`config.mk`:
```
export PLATFORM = asap7
export DESIGN_NAME = wb_writer_flat
export DESIGN_NICKNAME = d
export VERILOG_FILES = /design/src/rtl/wb_writer_pkg.sv /design/src/rtl/wb_writer_if.sv /design/src/rtl/wb_writer_load_extend.sv /design/src/rtl/wb_writer.sv /design/src/flat_wrapper.sv
export SDC_FILE = /design/constraint.sdc
export NUM_CORES = 1
export LEC_CHECK = 0
export ABC_AREA = 1
export BUFFER_PORTS_ARGS = -buffer_cell BUFx4_ASAP7_75t_R
export CORE_MARGIN = 1
export CORE_UTILIZATION = 50
export CORNER = TC
export DETAILED_ROUTE_END_ITERATION = 8
export PLACE_DENSITY = 0.75
export SETUP_SLACK_MARGIN = 40.0
export SLEW_MARGIN = 10
export SYNTH_ARGS = -nofsm -noshare
export SYNTH_HDL_FRONTEND = slang
export SYNTH_SLANG_ARGS = --single-unit
```
`constraint.sdc`:
```
# times in ps, capacitances in fF
create_clock -name clk_i -period 390 [get_ports clk_i]
set_input_delay 19.5 -clock clk_i [delete_from_list [all_inputs] [get_ports clk_i]]
set_output_delay 19.5 -clock clk_i [all_outputs]
set_load 2 [all_outputs]
```
`src/rtl/wb_writer_pkg.sv`:
```
// Shared widths, load funct3 codes, FSM encoding and the latched load context.
package wb_writer_pkg;

    localparam int unsigned REG_BUS_WIDTH  = 5;
    localparam int unsigned DATA_BUS_WIDTH = 32;

    localparam logic [DATA_BUS_WIDTH-1:0] ZERO_WORD = '0;

    localparam logic [2:0] LD_LB  = 3'b000;
    localparam logic [2:0] LD_LH  = 3'b001;
    localparam logic [2:0] LD_LW  = 3'b010;
    localparam logic [2:0] LD_LBU = 3'b100;
    localparam logic [2:0] LD_LHU = 3'b101;

    typedef enum logic [0:0] {
        WB_IDLE    = 1'b0,
        WB_WAIT_LD = 1'b1
    } wb_state_e;

    // Everything about an accepted load that is needed when its data returns.
    typedef struct packed {
        logic [REG_BUS_WIDTH-1:0] rd;
        logic                     rd_we;
        logic [2:0]               funct3;
        logic [1:0]               addr_lo;
    } ld_ctx_t;

endpackage

```
`src/rtl/wb_writer_if.sv`:
```
// MEM-stage handshake, dmem response and register-file write port of the write-back stage.
interface wb_writer_if #(
    parameter int unsigned CNT_WIDTH = 64
);
    import wb_writer_pkg::*;

    logic                      mem_vld;
    logic                      mem_rdy;
    logic [REG_BUS_WIDTH-1:0]  mem_rd;
    logic                      mem_rd_we;
    logic                      mem_is_load;
    logic [2:0]                mem_ld_funct3;
    logic [1:0]                mem_addr_lo;
    logic [DATA_BUS_WIDTH-1:0] mem_alu_data;
    logic                      dmem_rvld;
    logic [DATA_BUS_WIDTH-1:0] dmem_rdata;
    logic [REG_BUS_WIDTH-1:0]  reg_waddr;
    logic                      reg_waddr_vld;
    logic [DATA_BUS_WIDTH-1:0] reg_wdata;
    logic [CNT_WIDTH-1:0]      instret;
    logic                      busy;

    // Upstream side: MEM stage plus data memory.
    modport master (
        output mem_vld, mem_rd, mem_rd_we, mem_is_load, mem_ld_funct3,
               mem_addr_lo, mem_alu_data, dmem_rvld, dmem_rdata,
        input  mem_rdy, reg_waddr, reg_waddr_vld, reg_wdata, instret, busy
    );

    // Write-back stage side.
    modport slave (
        input  mem_vld, mem_rd, mem_rd_we, mem_is_load, mem_ld_funct3,
               mem_addr_lo, mem_alu_data, dmem_rvld, dmem_rdata,
        output mem_rdy, reg_waddr, reg_waddr_vld, reg_wdata, instret, busy
    );

endinterface

```
`src/rtl/wb_writer_load_extend.sv`:
```
// Selects the byte/halfword lane of an aligned load word and sign/zero extends it.
module wb_writer_load_extend
    import wb_writer_pkg::*;
(
    input  logic [2:0]                funct3,
    input  logic [1:0]                addr_lo,
    input  logic [DATA_BUS_WIDTH-1:0] rdata,
    output logic [DATA_BUS_WIDTH-1:0] ext_data_c
);

    localparam int unsigned BYTE_PAD = DATA_BUS_WIDTH - 8;
    localparam int unsigned HALF_PAD = DATA_BUS_WIDTH - 16;

    logic [7:0]  byte_lane;
    logic [15:0] half_lane;

    // Lane pick then extension; unknown funct3 falls back to a full word.
    always_comb begin
        byte_lane  = rdata[{addr_lo, 3'b000} +: 8];
        half_lane  = addr_lo[1] ? rdata[31:16] : rdata[15:0];
        ext_data_c = rdata;
        case (funct3)
            LD_LB:   ext_data_c = {{BYTE_PAD{byte_lane[7]}}, byte_lane};
            LD_LH:   ext_data_c = {{HALF_PAD{half_lane[15]}}, half_lane};
            LD_LW:   ext_data_c = rdata;
            LD_LBU:  ext_data_c = {{BYTE_PAD{1'b0}}, byte_lane};
            LD_LHU:  ext_data_c = {{HALF_PAD{1'b0}}, half_lane};
            default: ext_data_c = rdata;
        endcase
    end

endmodule

```
`src/rtl/wb_writer.sv`:
```
// Write-back stage: retires MEM-stage instructions, waits on loads, drives the xreg write port.
module wb_writer
    import wb_writer_pkg::*;
#(
    parameter int unsigned CNT_WIDTH = 64
) (
    input  logic        clk_i,
    input  logic        rst_n_i,
    wb_writer_if.slave  bus
);

    wb_state_e                 state_q, state_d;
    ld_ctx_t                   ctx_q, ctx_d;
    logic [REG_BUS_WIDTH-1:0]  waddr_q, waddr_d;
    logic                      wvld_q, wvld_d;
    logic [DATA_BUS_WIDTH-1:0] wdata_q, wdata_d;
    logic [CNT_WIDTH-1:0]      instret_q, instret_d;
    logic                      rdy_q, rdy_d;
    logic                      busy_q, busy_d;
    logic                      accept;
    logic [DATA_BUS_WIDTH-1:0] ld_data_c;

    wb_writer_load_extend u_load_extend (
        .funct3     (ctx_q.funct3),
        .addr_lo    (ctx_q.addr_lo),
        .rdata      (bus.dmem_rdata),
        .ext_data_c (ld_data_c)
    );

    // State and output registers; reset abandons any outstanding load.
    always_ff @(posedge clk_i or negedge rst_n_i) begin
        if (!rst_n_i) begin
            state_q   <= WB_IDLE;
            ctx_q     <= '0;
            waddr_q   <= '0;
            wvld_q    <= 1'b0;
            wdata_q   <= ZERO_WORD;
            instret_q <= '0;
            rdy_q     <= 1'b0;
            busy_q    <= 1'b0;
        end else begin
            state_q   <= state_d;
            ctx_q     <= ctx_d;
            waddr_q   <= waddr_d;
            wvld_q    <= wvld_d;
            wdata_q   <= wdata_d;
            instret_q <= instret_d;
            rdy_q     <= rdy_d;
            busy_q    <= busy_d;
        end
    end

    // Next state and next register values; write fields return to zero unless a write is due.
    always_comb begin
        state_d   = state_q;
        ctx_d     = ctx_q;
        waddr_d   = '0;
        wvld_d    = 1'b0;
        wdata_d   = ZERO_WORD;
        instret_d = instret_q;
        accept    = bus.mem_vld & rdy_q;

        case (state_q)
            WB_IDLE: begin
                if (accept) begin
                    if (bus.mem_is_load) begin
                        ctx_d.rd      = bus.mem_rd;
                        ctx_d.rd_we   = bus.mem_rd_we;
                        ctx_d.funct3  = bus.mem_ld_funct3;
                        ctx_d.addr_lo = bus.mem_addr_lo;
                        state_d       = WB_WAIT_LD;
                    end else begin
                        wvld_d    = bus.mem_rd_we & (bus.mem_rd != '0);
                        waddr_d   = bus.mem_rd;
                        wdata_d   = bus.mem_alu_data;
                        instret_d = instret_q + CNT_WIDTH'(1);
                    end
                end
            end
            WB_WAIT_LD: begin
                if (bus.dmem_rvld) begin
                    wvld_d    = ctx_q.rd_we & (ctx_q.rd != '0);
                    waddr_d   = ctx_q.rd;
                    wdata_d   = ld_data_c;
                    instret_d = instret_q + CNT_WIDTH'(1);
                    state_d   = WB_IDLE;
                end
            end
            default: state_d = WB_IDLE;
        endcase

        rdy_d  = (state_d == WB_IDLE);
        busy_d = (state_d == WB_WAIT_LD);
    end

    assign bus.mem_rdy       = rdy_q;
    assign bus.busy          = busy_q;
    assign bus.reg_waddr     = waddr_q;
    assign bus.reg_waddr_vld = wvld_q;
    assign bus.reg_wdata     = wdata_q;
    assign bus.instret       = instret_q;

endmodule

```
`src/flat_wrapper.sv`:
```
// flat-port wrapper written by rule: the top's interface ports become plain ports
module wb_writer_flat import wb_writer_pkg::*;
#(
    parameter int unsigned CNT_WIDTH = 64
)
  (clk_i, rst_n_i, bus_mem_vld, bus_mem_rd, bus_mem_rd_we, bus_mem_is_load, bus_mem_ld_funct3, bus_mem_addr_lo, bus_mem_alu_data, bus_dmem_rvld, bus_dmem_rdata, bus_mem_rdy, bus_reg_waddr, bus_reg_waddr_vld, bus_reg_wdata, bus_instret, bus_busy);
  wb_writer_if #(.CNT_WIDTH(CNT_WIDTH)) bus_i ();
  input  logic clk_i;
  input  logic rst_n_i;
  input wire logic [$bits(bus_i.mem_vld)-1:0] bus_mem_vld;
  input wire logic [$bits(bus_i.mem_rd)-1:0] bus_mem_rd;
  input wire logic [$bits(bus_i.mem_rd_we)-1:0] bus_mem_rd_we;
  input wire logic [$bits(bus_i.mem_is_load)-1:0] bus_mem_is_load;
  input wire logic [$bits(bus_i.mem_ld_funct3)-1:0] bus_mem_ld_funct3;
  input wire logic [$bits(bus_i.mem_addr_lo)-1:0] bus_mem_addr_lo;
  input wire logic [$bits(bus_i.mem_alu_data)-1:0] bus_mem_alu_data;
  input wire logic [$bits(bus_i.dmem_rvld)-1:0] bus_dmem_rvld;
  input wire logic [$bits(bus_i.dmem_rdata)-1:0] bus_dmem_rdata;
  output wire logic [$bits(bus_i.mem_rdy)-1:0] bus_mem_rdy;
  output wire logic [$bits(bus_i.reg_waddr)-1:0] bus_reg_waddr;
  output wire logic [$bits(bus_i.reg_waddr_vld)-1:0] bus_reg_waddr_vld;
  output wire logic [$bits(bus_i.reg_wdata)-1:0] bus_reg_wdata;
  output wire logic [$bits(bus_i.instret)-1:0] bus_instret;
  output wire logic [$bits(bus_i.busy)-1:0] bus_busy;
  assign bus_i.mem_vld = bus_mem_vld;
  assign bus_i.mem_rd = bus_mem_rd;
  assign bus_i.mem_rd_we = bus_mem_rd_we;
  assign bus_i.mem_is_load = bus_mem_is_load;
  assign bus_i.mem_ld_funct3 = bus_mem_ld_funct3;
  assign bus_i.mem_addr_lo = bus_mem_addr_lo;
  assign bus_i.mem_alu_data = bus_mem_alu_data;
  assign bus_i.dmem_rvld = bus_dmem_rvld;
  assign bus_i.dmem_rdata = bus_dmem_rdata;
  assign bus_mem_rdy = bus_i.mem_rdy;
  assign bus_reg_waddr = bus_i.reg_waddr;
  assign bus_reg_waddr_vld = bus_i.reg_waddr_vld;
  assign bus_reg_wdata = bus_i.reg_wdata;
  assign bus_instret = bus_i.instret;
  assign bus_busy = bus_i.busy;
  wb_writer #(.CNT_WIDTH(CNT_WIDTH)) u_core (.clk_i(clk_i), .rst_n_i(rst_n_i), .bus(bus_i));
endmodule
```
# Word-level counts from Yosys, hierarchy flattened
# Index checks and enable logic that the tools add are counted.
[op_classes]
add_sub_neg = 1
eq_ne = 6
shift = 1
mux = 22
bitwise_logic = 5
n_reduce_logical = 5
[op_table]
columns = ["op", "n"]
rows = [
  ["$mux 64", 3],
  ["$pmux 32 s4", 1],
  ["$pmux 64 s2", 1],
  ["$mux 32", 3],
  ["$add 64x1->64 const B", 1],
  ["$pmux 32 s2", 1],
  ["$shiftx 32x6->8", 1],
  ["$mux 16", 1],
  ["$mux 5", 3],
  ["$pmux 5 s2", 1],
  ["$reduce_bool 5->1", 2],
  ["$eq 3x3->1 const B", 2],
  ["$mux 1", 6],
  ["$reduce_and 3->1", 2],
  ["$ne 2x2->1 const B", 2],
  ["$pmux 1 s2", 2],
  ["$and 1x1->1", 3],
  ["$eq 3x1->1 const B", 1],
  ["$logic_not 3->1", 1],
  ["$ne 2x1->1 const B", 1],
  ["$not 1->1", 2],
]
[word_totals]
ff_bits = 115
inputBits = 80
output_inout_bits = 104

# Logic depth before layout (Yosys ltp)
# Gate-level depths: netlist of the first run.
[depth]
depth_word = 5
depth_mapped = 9
depth_no_buf = 9

# Hierarchy
# A second synthesis of the first run with hierarchy kept.
[unflattened]
cells_unflattened = 857
area_unflattened_um2 = 113.126
[by_module_without_submodules]
columns = ["module", "instances", "cells_per_inst", "area_each_um2", "seq_area_each_um2"]
rows = [
  ["wb_writer", 1, 716, 98.182, 43.594],
  ["wb_writer_load_extend", 1, 141, 14.944, 0.000],
]

# Least setup slack after synthesis of the first run
# Ideal clock, no wire load.
[synth_path]
path_type = "register to register"
startpoint = "reg u_core.state_q"
endpoint = "reg u_core.instret_q[46], in the netlist u_core.bus.instret[46]"
setup_ps = 18.9
t_arrival_ps = 294.4
required_ps = 371.1
slack_ps = 76.7
stages_incl_launch_ff = 8
n_path_buf = 0
synth_period_minus_slack_ps = 313.3
cell_sequence = "DFFASRHQNx1 > INVx5 > NOR2x1 > AOI21x1 > NOR3x1 > NAND3x1 > NOR2x1 > XOR2x2"
[synth_via]
elab_chain_len = 3
word_cells_on_any_way = 6
classes_between = "3 x eq/ne; 1 x mux; 1 x bitwise; 1 x reduce/logical"
[synth_lines]
columns = ["element", "line_no", "text"]
rows = [
  ["from (decl)", "wb_writer.sv:12", "wb_state_e state_q, state_d;"],
  ["from (signal assigned)", "wb_writer.sv:42", "state_q <= state_d;"],
  ["$not 1->1 (no source line)", "n/a", ""],
  ["$ne 2x1->1 (no source line) or $ne 2x2->1 (tied branches)", "n/a", ""],
  ["$reduce_and 3->1 (no source line)", "n/a", ""],
  ["to (signal assigned)", "wb_writer.sv:47", "instret_q <= instret_d;"],
  ["to (decl)", "wb_writer.sv:17", "logic [CNT_WIDTH-1:0] instret_q, instret_d;"],
]
# Parallel ways exist; a longest one is shown, timed or not.
# A chain may end at the register's enable or synchronous reset.

# Final worst setup path of the first run
[layout_path]
startpoint = "reg u_core.state_q"
endpoint = "reg u_core.wdata_q[18], in the netlist u_core.bus.reg_wdata[18]"
[layout_via]
elab_chain_len = 2
[layout_lines]
columns = ["element", "line_no", "text"]
rows = [
  ["$not 1->1 (no source line)", "n/a", ""],
  ["$pmux 32 s2 (*)", "wb_writer.sv:63", "case (state_q)"],
  ["via u_core.wdata_d[18]", "wb_writer.sv:16", "logic [DATA_BUS_WIDTH-1:0] wdata_q, wdata_d;"],
  ["to (signal assigned)", "wb_writer.sv:46", "wdata_q <= wdata_d;"],
  ["to (decl)", "wb_writer.sv:16", ""],
]
# The timed path passes the listed nets; every way through them passes the cells marked *.

==> results of run 1 <==
[stage by stage]
stage | hold WS [ps] | total power, mW
after global routing | 0.661 | 1.18
final | 2.81 | 1.14
after global placement | 50.7 | 0.705
after detailed placement | 50.8 | 0.708
after floorplan | -1.66 | 0.592
after CTS | 0.606 | 1.14
[cell type report]
type | count | area (um2)
Fill cell | 1052 | 59.7
Tie cell | 115 | 5.03
Clock inverter | 14 | 2.49
Inverter | 160 | 7.06
Clock buffer | 18 | 3.57
Multi-Input combinational cell | 532 | 57.0
Sequential cell | 115 | 43.6
Timing Repair Buffer | 379 | 33.4
Tap cell | 108 | 3.15
[layer usage]
layer	up-vias	global-route usage	wire, um
M1	3438	-	-
M2	4918	0.261	931
M3	647	0.268	1480
M4	108	0.0488	342
M5	0	0.0292	85
M6	0	0	0
M7	-	0	0
[critical path, cell delays in order, from the launching register on]
cell and delay [ps]:
DFFASRHQNx1 84, INVx5 19, NOR2x1 18, BUFx3 30
NAND2x1 40, INVx1 45, BUFx6f 40, NAND2x1 21
OAI21x1 12, BUFx2 23
[flip-flops by register name, indices dropped and copies added (netlist names)]
name	flops
u_core.bus.reg_wdata	32
u_core.bus.reg_waddr	5
u_core.bus.mem_rdy	1
u_core.ctx_q	11
u_core.bus.instret	64
u_core.state_q	1
u_core.bus.reg_waddr_vld	1
[repair_timing]
item,in CTS,in global routing
endpoints found under the setup margin,0,4
hold buffers,176,4
setup buffers,0,0
hold endpoints to repair,110,10
[cell usage in the layout (no fill, tap or decap), types with 3 or more instances in the layout]
master	synthesis	routed
TIEHIx1	1	115
NOR2x1	143	143
OA21x2	11	11
CKINVDCx5p33	0	3
BUFx4	0	184
INVx5	1	3
BUFx10	0	17
OR3x1	8	8
AND2x2	20	20
XOR2x2	56	56
NAND2x2	4	4
AO21x1	42	42
INVx3	0	3
AND4x1	5	5
NAND2x1	107	107
OAI21x1	28	28
INVx1	159	159
AOI21x1	16	16
AO22x1	8	8
NOR3x1	10	10
AND3x1	25	25
BUFx3	3	14
BUFx2	17	179
DFFASRHQNx1	115	115
NAND3x1	17	17
AOI211x1	16	16
AO32x1	6	6
[cell families after synthesis]
group	after synthesis	share of synthesized area
and+or+nand+nor	344	0.299
DFF	115	0.399
xor gates and xnor gates	56	0.0822
buffers and inverters	181	0.0796
other	1	0.000400
AOI/OAI and AO/OA	132	0.140
[worst max-delay path by stage]
| stage | endpoint |
|---|---|
| floorplan | u_core.bus.instret[46] |
| global placement | u_core.bus.instret[46] |
| detailed placement | u_core.bus.instret[46] |
| CTS | u_core.bus.reg_wdata[18] |
| global route | u_core.bus.reg_wdata[5] |
| finish | u_core.bus.reg_wdata[18] |
[power groups by stage]
stage,sequential [mW],combinational [mW],clock (mW)
2_1_floorplan,0.338,0.254,0
3_3_place_gp,0.344,0.361,0
3_5_place_dp,0.344,0.364,0
4_1_cts,0.338,0.406,0.394
5_1_grt,0.340,0.429,0.408
6_report,0.338,0.411,0.393
==> metrics.txt, run 1 <==
largest cells by area after synthesis=DFFASRHQNx1 40%, NOR2x1 11%, NAND2x1 8.6%; Num Clock Sinks=~120; Net Switching=around 0.43 mW; Reg power frac=0.296; Max Slew Vio Count=0; FF-to-FF Start=u_core.state_q; # DRC=0; Final Skew=~5.8 ps; clock root buffer=BUFx4; share of cells above drive strength 1=0.378; crit path max fanout=20; nets@finish=roughly 1,400; most frequent cells after synthesis=159 x INVx1, 143 x NOR2x1, 115 x DFFASRHQNx1, 107 x NAND2x1, 56 x XOR2x2; CP startpoint=u_core.state_q; Yosys Warn Count=1; relative slew slack=0.543; Switching Fraction=0.378; Peak Freq=2910 MHz; GRT Util Overall=0.125; crit start category=flip-flop; reg-to-reg endpoint=u_core.bus.reg_wdata[18]; Clock Pin Slew Worst Setup and Hold Paths=18 ps; Final period util=0.881; hold path startpoint=bus_dmem_rdata[29]; GPL Wtd Cong=roughly 0.6; Cell variety after synth=30; Iter 0 DRT Violations=approximately 150; Layout area overhead=42.1%; Final Util=0.722; hold path depth=5; post-synth top area share=0.399; max-cap check violation count=0; CTS tree=built; Synth Cell Area=~110 um2; placed inst area=136 um2; CP endpoint kind=flip-flop; CP arrival=between 400 and 500 ps; GRT overflow=0; post-synthesis register bit count=between 100 and 150; most frequent cell after synthesis=INVx1; Synth Flop Type=DFFASRHQNx1; cell internal pwr=between 0.7 and 0.8 mW; unrepaired setup endpoints after global routing=true; Post-Syn Area per Cell=~0.13 um2; Comb power frac=0.360; CTS buffer count=17; fin area=approximately 160 um2; pre-CTS setup slack=between 50 and 60 ps; Finished Layout Cells=1,441; R2R setup slack=about 47 ps; DP Wirelength=about 2100 um; status=finished clean; first-pass GRT wire length=4450 um; die width=around 17 um; Worst Hold Endpoint=u_core.bus.reg_wdata[29]; Least-Margin Pin Slew=approximately 150 ps; clock power share=0.344; HP Class=input port to flip-flop; Worst EP required=about 470 ps; io pins=roughly 180; wire per inst=a little under 2 um; Worst VDD drop=2990 uV; placed cell count=1,229; largest area contributor in the netlist=DFFASRHQNx1; Detail Route Antenna Nets=0; I/O Buffers=183; Die Y=~17 um; total die area=roughly 280 um2; final wirelength=2840 um; LEAKAGE=~130 nW; Synth Instances=between 800 and 900; largest net degree at the start of global routing=60; Placeable Area=approximately 210 um2; number of global-route vias before repair=about 8,700; final setup violation count=0; Hold Violations, Final=0; Final Worst Setup Slack=around 47 ps; asr flop ratio synth=1.00; setup TNS=0 ps; Seq/Total Area, Yosys=0.399; Power per Cell Area=around 7400 mW/mm2; Avg Vias per Cell=between 6 and 7; vias=between 9,000 and 10,000; ANT cells=0; drt first pass iters=4; worst-case clock buffer depth=2; initial core utilization=0.509; critical path class=flip-flop to flip-flop; Period minus WS final=~340 ps; Skew-Pair Late Insertion Delay=roughly 84 ps; H-tree lvl count=4; worst r2r path cells=9; FP Rows=54
Power figures use the tool's default switching activity.
==> inputs of run 2 (changes only) <==
--- a/config.mk
+++ b/config.mk
@@ -12,6 +12,7 @@
 export CORNER = TC
 export DETAILED_ROUTE_END_ITERATION = 8
 export PLACE_DENSITY = 0.75
+export RECOVER_POWER = 25
 export SETUP_SLACK_MARGIN = 40.0
 export SLEW_MARGIN = 10
 export SYNTH_ARGS = -nofsm -noshare
==> run 2 against run 1 <==
Non-clock buffer count is the same; largest power group unchanged; via count about the same; setup slack better by 0.44 ps; core utilization shrank 0.061 points; clock power about the same; first-iteration DRC count rose by 23%; die area stayed put; wire length about the same; total power about the same; maximum frequency is 0.13% higher; largest cell class unchanged; sequential share of layout area hardly changed; critical path type unchanged; final area about the same.
==> metrics.txt, run 2 (same netlist as run 1, synthesis figures left out) <==
Worst VDD drop=2980 uV (-0.26%); share of cells above drive strength 1=0.378 (unchanged); Layout area overhead=41.9% (about the same); CP arrival=419 ps (about the same); Final Skew=5.42 ps (-0.372 ps); ANT cells=0 (unchanged); Worst Hold Endpoint=u_core.bus.reg_wdata[29]; reg-to-reg endpoint=u_core.bus.reg_wdata[18]; worst-case clock buffer depth=2 (unchanged); drt first pass iters=4 (unchanged); GRT Util Overall=0.125 (unchanged); Detail Route Antenna Nets=0 (unchanged); Worst EP required=466 ps (about the same); nets@finish=1,400 (unchanged); number of global-route vias before repair=8,684 (unchanged); Num Clock Sinks=115 (unchanged); hold path depth=5 (unchanged); placed cell count=1,229 (unchanged); Power per Cell Area=7360 mW/mm2 (about the same); most common cell after layout, fill and taps aside=BUFx4; H-tree lvl count=4 (unchanged); worst r2r path cells=9 (unchanged); slowest CP cell=DFFASRHQNx1; unrepaired setup endpoints after global routing=true; critical path class=flip-flop to flip-flop; placed inst area=136 um2 (unchanged); # DRC=0 (unchanged); initial core utilization=0.509 (unchanged); max-cap check violation count=0 (unchanged); Final Worst Setup Slack=47.0 ps (+0.437 ps); Buf/Inv on CP=5 (unchanged); I/O Buffers=183 (unchanged); most frequent cells in the layout=184 x BUFx4, 182 x BUFx2, 159 x INVx1; crit path max fanout=20 (unchanged); Max Slew Vio Count=0 (unchanged); CTS tree=built; vias=9,106 (-0.055%); Total Power=1.14 mW (about the same); Finished Layout Cells=1,441 (unchanged); hold slack=2.97 ps (+0.167 ps); Iter 0 DRT Violations=180 (+23%); relative slew slack=0.0253 (-0.518); fin area=155 um2 (about the same); Final period util=0.880 (-0.00112); Least-Margin Pin Slew=312 ps (+166 ps); max reg flops=64 (unchanged); crit-path leading delay family=buffers and inverters; Placeable Area=215 um2 (unchanged); DP Wirelength=2110 um (unchanged); final setup violation count=0 (unchanged); HP Class=input port to flip-flop; first-pass GRT wire length=4450 um (unchanged); Final Util=0.722 (about the same); pre-CTS setup slack=59.8 ps (unchanged); largest net degree at the start of global routing=60 (unchanged); CTS buffer count=17 (unchanged); critical path, cell by cell=INVx5, NOR2x1, BUFx3, NAND2x1, INVx1, BUFx6f, NAND2x1, OAI21x1, BUFx2; Peak Freq=2920 MHz (+0.13%); die width=16.8 um (unchanged); final wirelength=2840 um (about the same); Die Y=16.8 um (unchanged); total die area=282 um2 (unchanged); wire per inst=1.97 um (about the same); io pins=184 (unchanged); CP endpoint kind=flip-flop; R2R setup slack=47 ps (about the same); crit start category=flip-flop; Avg Vias per Cell=6.32 (about the same); status=finished clean; clock root buffer=BUFx4; Critical Path Most Common Cell=NAND2x1; Period minus WS final=343 ps (-0.437 ps); FF-to-FF Start=u_core.state_q; CP peak stage delay=84 ps (about the same); Skew-Pair Late Insertion Delay=84 ps (about the same); Hold Violations, Final=0 (unchanged); Layout fillers=1,055 (+0.29%); GPL Wtd Cong=0.600 (unchanged); setup TNS=0 ps (unchanged); LEAKAGE=127 nW (-0.19%); GRT overflow=0 (unchanged); hold path startpoint=bus_dmem_rdata[29]; FP Rows=54 (unchanged); Clock Pin Slew Worst Setup and Hold Paths=19 ps (about the same)
-- run 2: changes by cell type in the layout (fill, tap and decap cells not counted) --
cell	change
BUFx3	-2
BUFx8	-1
BUFx2	+3
-- run 2: final cells by class --
cell class | count | area (um2) | area share
sequential | 115 | 43.6 | 0.281
inverter | 160 | 7.06 | 0.0455
tap | 108 | 3.15 | 0.0203
clock buffer | 18 | 3.57 | 0.0230
multi-input combinational | 532 | 57.0 | 0.367
timing repair buffer | 379 | 33.3 | 0.215
tie | 115 | 5.03 | 0.0324
clock inverter | 14 | 2.49 | 0.0161
-- run 2: what timing repair did --
action	in CTS	in global routing
setup buffers	0	0
hold buffers	176	4
endpoints found under the hold margin	110	10
setup endpoints to repair	0	4
-- run 2: power by group --
group          switching (mW)  total (mW)  internal (mW)
clock network           0.181       0.393          0.212
registers              0.0324       0.339          0.306
logic                   0.219       0.411          0.192
-- run 2: worst max path at each step --
stage / endpoint / cells after the start / from
3_5_place_dp: u_core.bus.instret[46] / 7 / u_core.state_q
2_1_floorplan: u_core.bus.instret[46] / 7 / u_core.state_q
6_report: u_core.bus.reg_wdata[18] / 9 / u_core.state_q
5_1_grt: u_core.bus.reg_wdata[5] / 7 / u_core.ctx_q[2]
3_3_place_gp: u_core.bus.instret[46] / 7 / u_core.state_q
4_1_cts: u_core.bus.reg_wdata[18] / 9 / u_core.state_q
-- run 2: per-layer routing --
layer  vias to the layer above  wire [um]  GRT usage
M2                        4917        940      0.261
M5                           0         83     0.0292
M1                        3438          -          -
M3                         646       1490      0.268
M4                         105        325     0.0488
M7                           -          0          0
M6                           0          0          0
-- run 2: worst register-to-register path, delay by kind of cell (launching register included) --
kind                   cells  stage delay [ps]
buffers and inverters      5              159
DFF                        1               84
and+or+nand+nor            3               79
AOI/OAI and AO/OA          1               13
==> inputs of run 3 (changes only) <==
--- a/config.mk
+++ b/config.mk
@@ -6,12 +6,12 @@
 export NUM_CORES = 1
 export LEC_CHECK = 0
 export ABC_AREA = 1
-export BUFFER_PORTS_ARGS = -buffer_cell BUFx4_ASAP7_75t_R
 export CORE_MARGIN = 1
 export CORE_UTILIZATION = 50
 export CORNER = TC
 export DETAILED_ROUTE_END_ITERATION = 8
-export PLACE_DENSITY = 0.75
+export DONT_BUFFER_PORTS = 1
+export PLACE_DENSITY = 0.68
 export RECOVER_POWER = 25
 export SETUP_SLACK_MARGIN = 40.0
 export SLEW_MARGIN = 10
==> run 3 against run 2 <==
The run now ends with max-capacitance violations, max-slew violations unresolved; register-to-register slack worse by 3 ps; maximum frequency down 0.91%; core utilization down 5.5 points; clock power up 1%; critical path depth down 1; combinational power down 5.8%; worst hold slack better by 1.1 ps; final area down 7.7%; sequential share of layout area up 2.3 points; setup slack worse by 3.2 ps; clock-buffer cell count unchanged; critical path type unchanged; largest cell class unchanged; largest power group is now clock.
==> metrics.txt, run 3 (same netlist as run 1, synthesis figures left out) <==
status=finished, violations left; violated checks=max-capacitance violations, max-slew violations; M3 GRT Util=0.256 (-0.0117); M3 WL=1510 um (+1.5%); CTS tree=built; drt first pass iters=4 (unchanged); HP Class=input port to flip-flop; setup TNS=0 ps (unchanged); M4 Use GR=0.0449 (-0.00389); largest net degree at the start of global routing=116 (+93%); Avg Vias per Cell=6.58 (+4.1%); fin area=143 um2 (-7.7%); ANT cells=0 (unchanged); Num Clock Sinks=115 (unchanged); GRT Util Overall=0.118 (-0.00691); Placeable Area=215 um2 (unchanged); placed inst area=117 um2 (-14%); hold slack=4.04 ps (+1.06 ps); Final Worst Setup Slack=43.8 ps (-3.16 ps); most common cell after layout, fill and taps aside=BUFx2; die width=16.8 um (unchanged); R2R setup slack=44 ps (-3 ps); crit path max fanout=20 (unchanged); clock root buffer=BUFx4; Peak Freq=2890 MHz (-0.91%); Least-Margin Pin Slew=527 ps (+215 ps); CP arrival=410 ps (-9 ps); Final period util=0.888 (+0.00810); Period minus WS final=346 ps (+3.16 ps); max-cap check violation count=1 (+1); relative slew slack=-0.648 (-0.673); most frequent cells in the layout=277 x BUFx2, 159 x INVx1, 142 x NOR2x1; CP endpoint kind=flip-flop; critical path class=flip-flop to flip-flop; io pins=184 (unchanged); max reg flops=64 (unchanged); first-pass GRT wire length=4190 um (-5.9%); nets@finish=1,315 (-6.1%); unrepaired setup endpoints after global routing=false; DP Wirelength=1970 um (-6.7%); FP Rows=54 (unchanged); Worst VDD drop=3480 uV (+17%); Hold Violations, Final=0 (unchanged); LEAKAGE=104 nW (-18%); I/O Buffers=0 (-100%); Top Usage Layer GRT=M3; Clock Pin Slew Worst Setup and Hold Paths=17 ps (-2 ps); number of global-route vias before repair=8,055 (-7.2%); H-tree lvl count=4 (unchanged); final wirelength=2910 um (+2.6%); GPL Wtd Cong=0.598 (-0.45%); CTS buffer count=17 (unchanged); Max Slew Vio Count=116 (+116); GRT overflow=0 (unchanged); Detail Route Antenna Nets=0 (unchanged); initial core utilization=0.509 (unchanged); wire per inst=2.15 um (+9.0%); Iter 0 DRT Violations=108 (-40%); Skew-Pair Late Insertion Delay=84 ps (about the same); Total Power=1.12 mW (-1.6%); share of cells above drive strength 1=0.338 (-0.0400); M2 WL=941 um (+0.11%); Layout area overhead=31.0%; # DRC=0 (unchanged); crit start category=flip-flop; Power per Cell Area=7850 mW/mm2 (+6.6%); pre-CTS setup slack=62.0 ps (+2.28 ps); worst-case clock buffer depth=2 (unchanged); Die Y=16.8 um (unchanged); total die area=282 um2 (unchanged); vias=8,917 (-2.1%); M4 wire length=340 um (+4.6%); Final Skew=5.88 ps (+0.460 ps); Worst EP required=454 ps (-12 ps); final setup violation count=0 (unchanged); M2 usage=0.242 (-0.0190)
run 3: cell types whose count changed in the layout (fill, tap and decap cells not counted), sizes merged:
cell,before,now
BUF,397,312
CKINVDC,5,2
INV,169,172
run 3: cell type report:
class                      count  area [um2]
clock buffer                  18        3.57
clock inverter                14        1.90
inverter                     160        7.06
tie                          115        5.03
multi-input combinational    532        57.1
timing repair buffer         294        21.8
tap                          108        3.15
sequential                   115        43.6
fill                        1055        71.7
run 3: through the flow:
step | instances | util
floorplan | 943 | -
global placement | 1043 | 0.544
detailed placement | 1043 | 0.544
CTS | 1292 | 0.644
global route | 1356 | 0.666
finish | 1356 | 0.666
run 3: timing repair:
item,4_1_cts,5_1_grt
setup buffers,0,3
endpoints found under the hold margin,170,26
hold buffers,217,61
endpoints found under the setup margin,0,10
run 3: where the power goes:
part           internal [mW]  total, mW  switching (mW)
Clock                  0.212      0.397           0.185
Combinational          0.165      0.387           0.222
Sequential             0.307      0.340          0.0332
run 3: routing by layer:
metal	up-vias	part of all wire
M1	3268	-
M2	4762	0.32
M3	744	0.52
M4	141	0.12
M5	2	0.041
M6	0	0
M7	-	0
run 3: final timing paths:
kind	startpoint	end	cells after the start
max	u_core.ctx_q[1]	u_core.bus.reg_wdata[14]	8
max reg2reg	u_core.ctx_q[1]	u_core.bus.reg_wdata[14]	8
max in group asynchronous	rst_n_i	u_core.bus.reg_wdata[14]	5
min in group asynchronous	rst_n_i	u_core.bus.instret[13]	5
min reg2reg	u_core.bus.instret[4]	u_core.bus.instret[4]	1
min	bus_dmem_rdata[20]	u_core.bus.reg_wdata[20]	5
run 3: worst max-delay path: stages, from the launching register on:
cell	delay (ps)
DFFASRHQNx1	88
INVx1	36
OA21x2	31
OAI21x1	14
AOI21x1	27
BUFx3	50
OA21x2	35
AO21x1	17
BUFx2	19
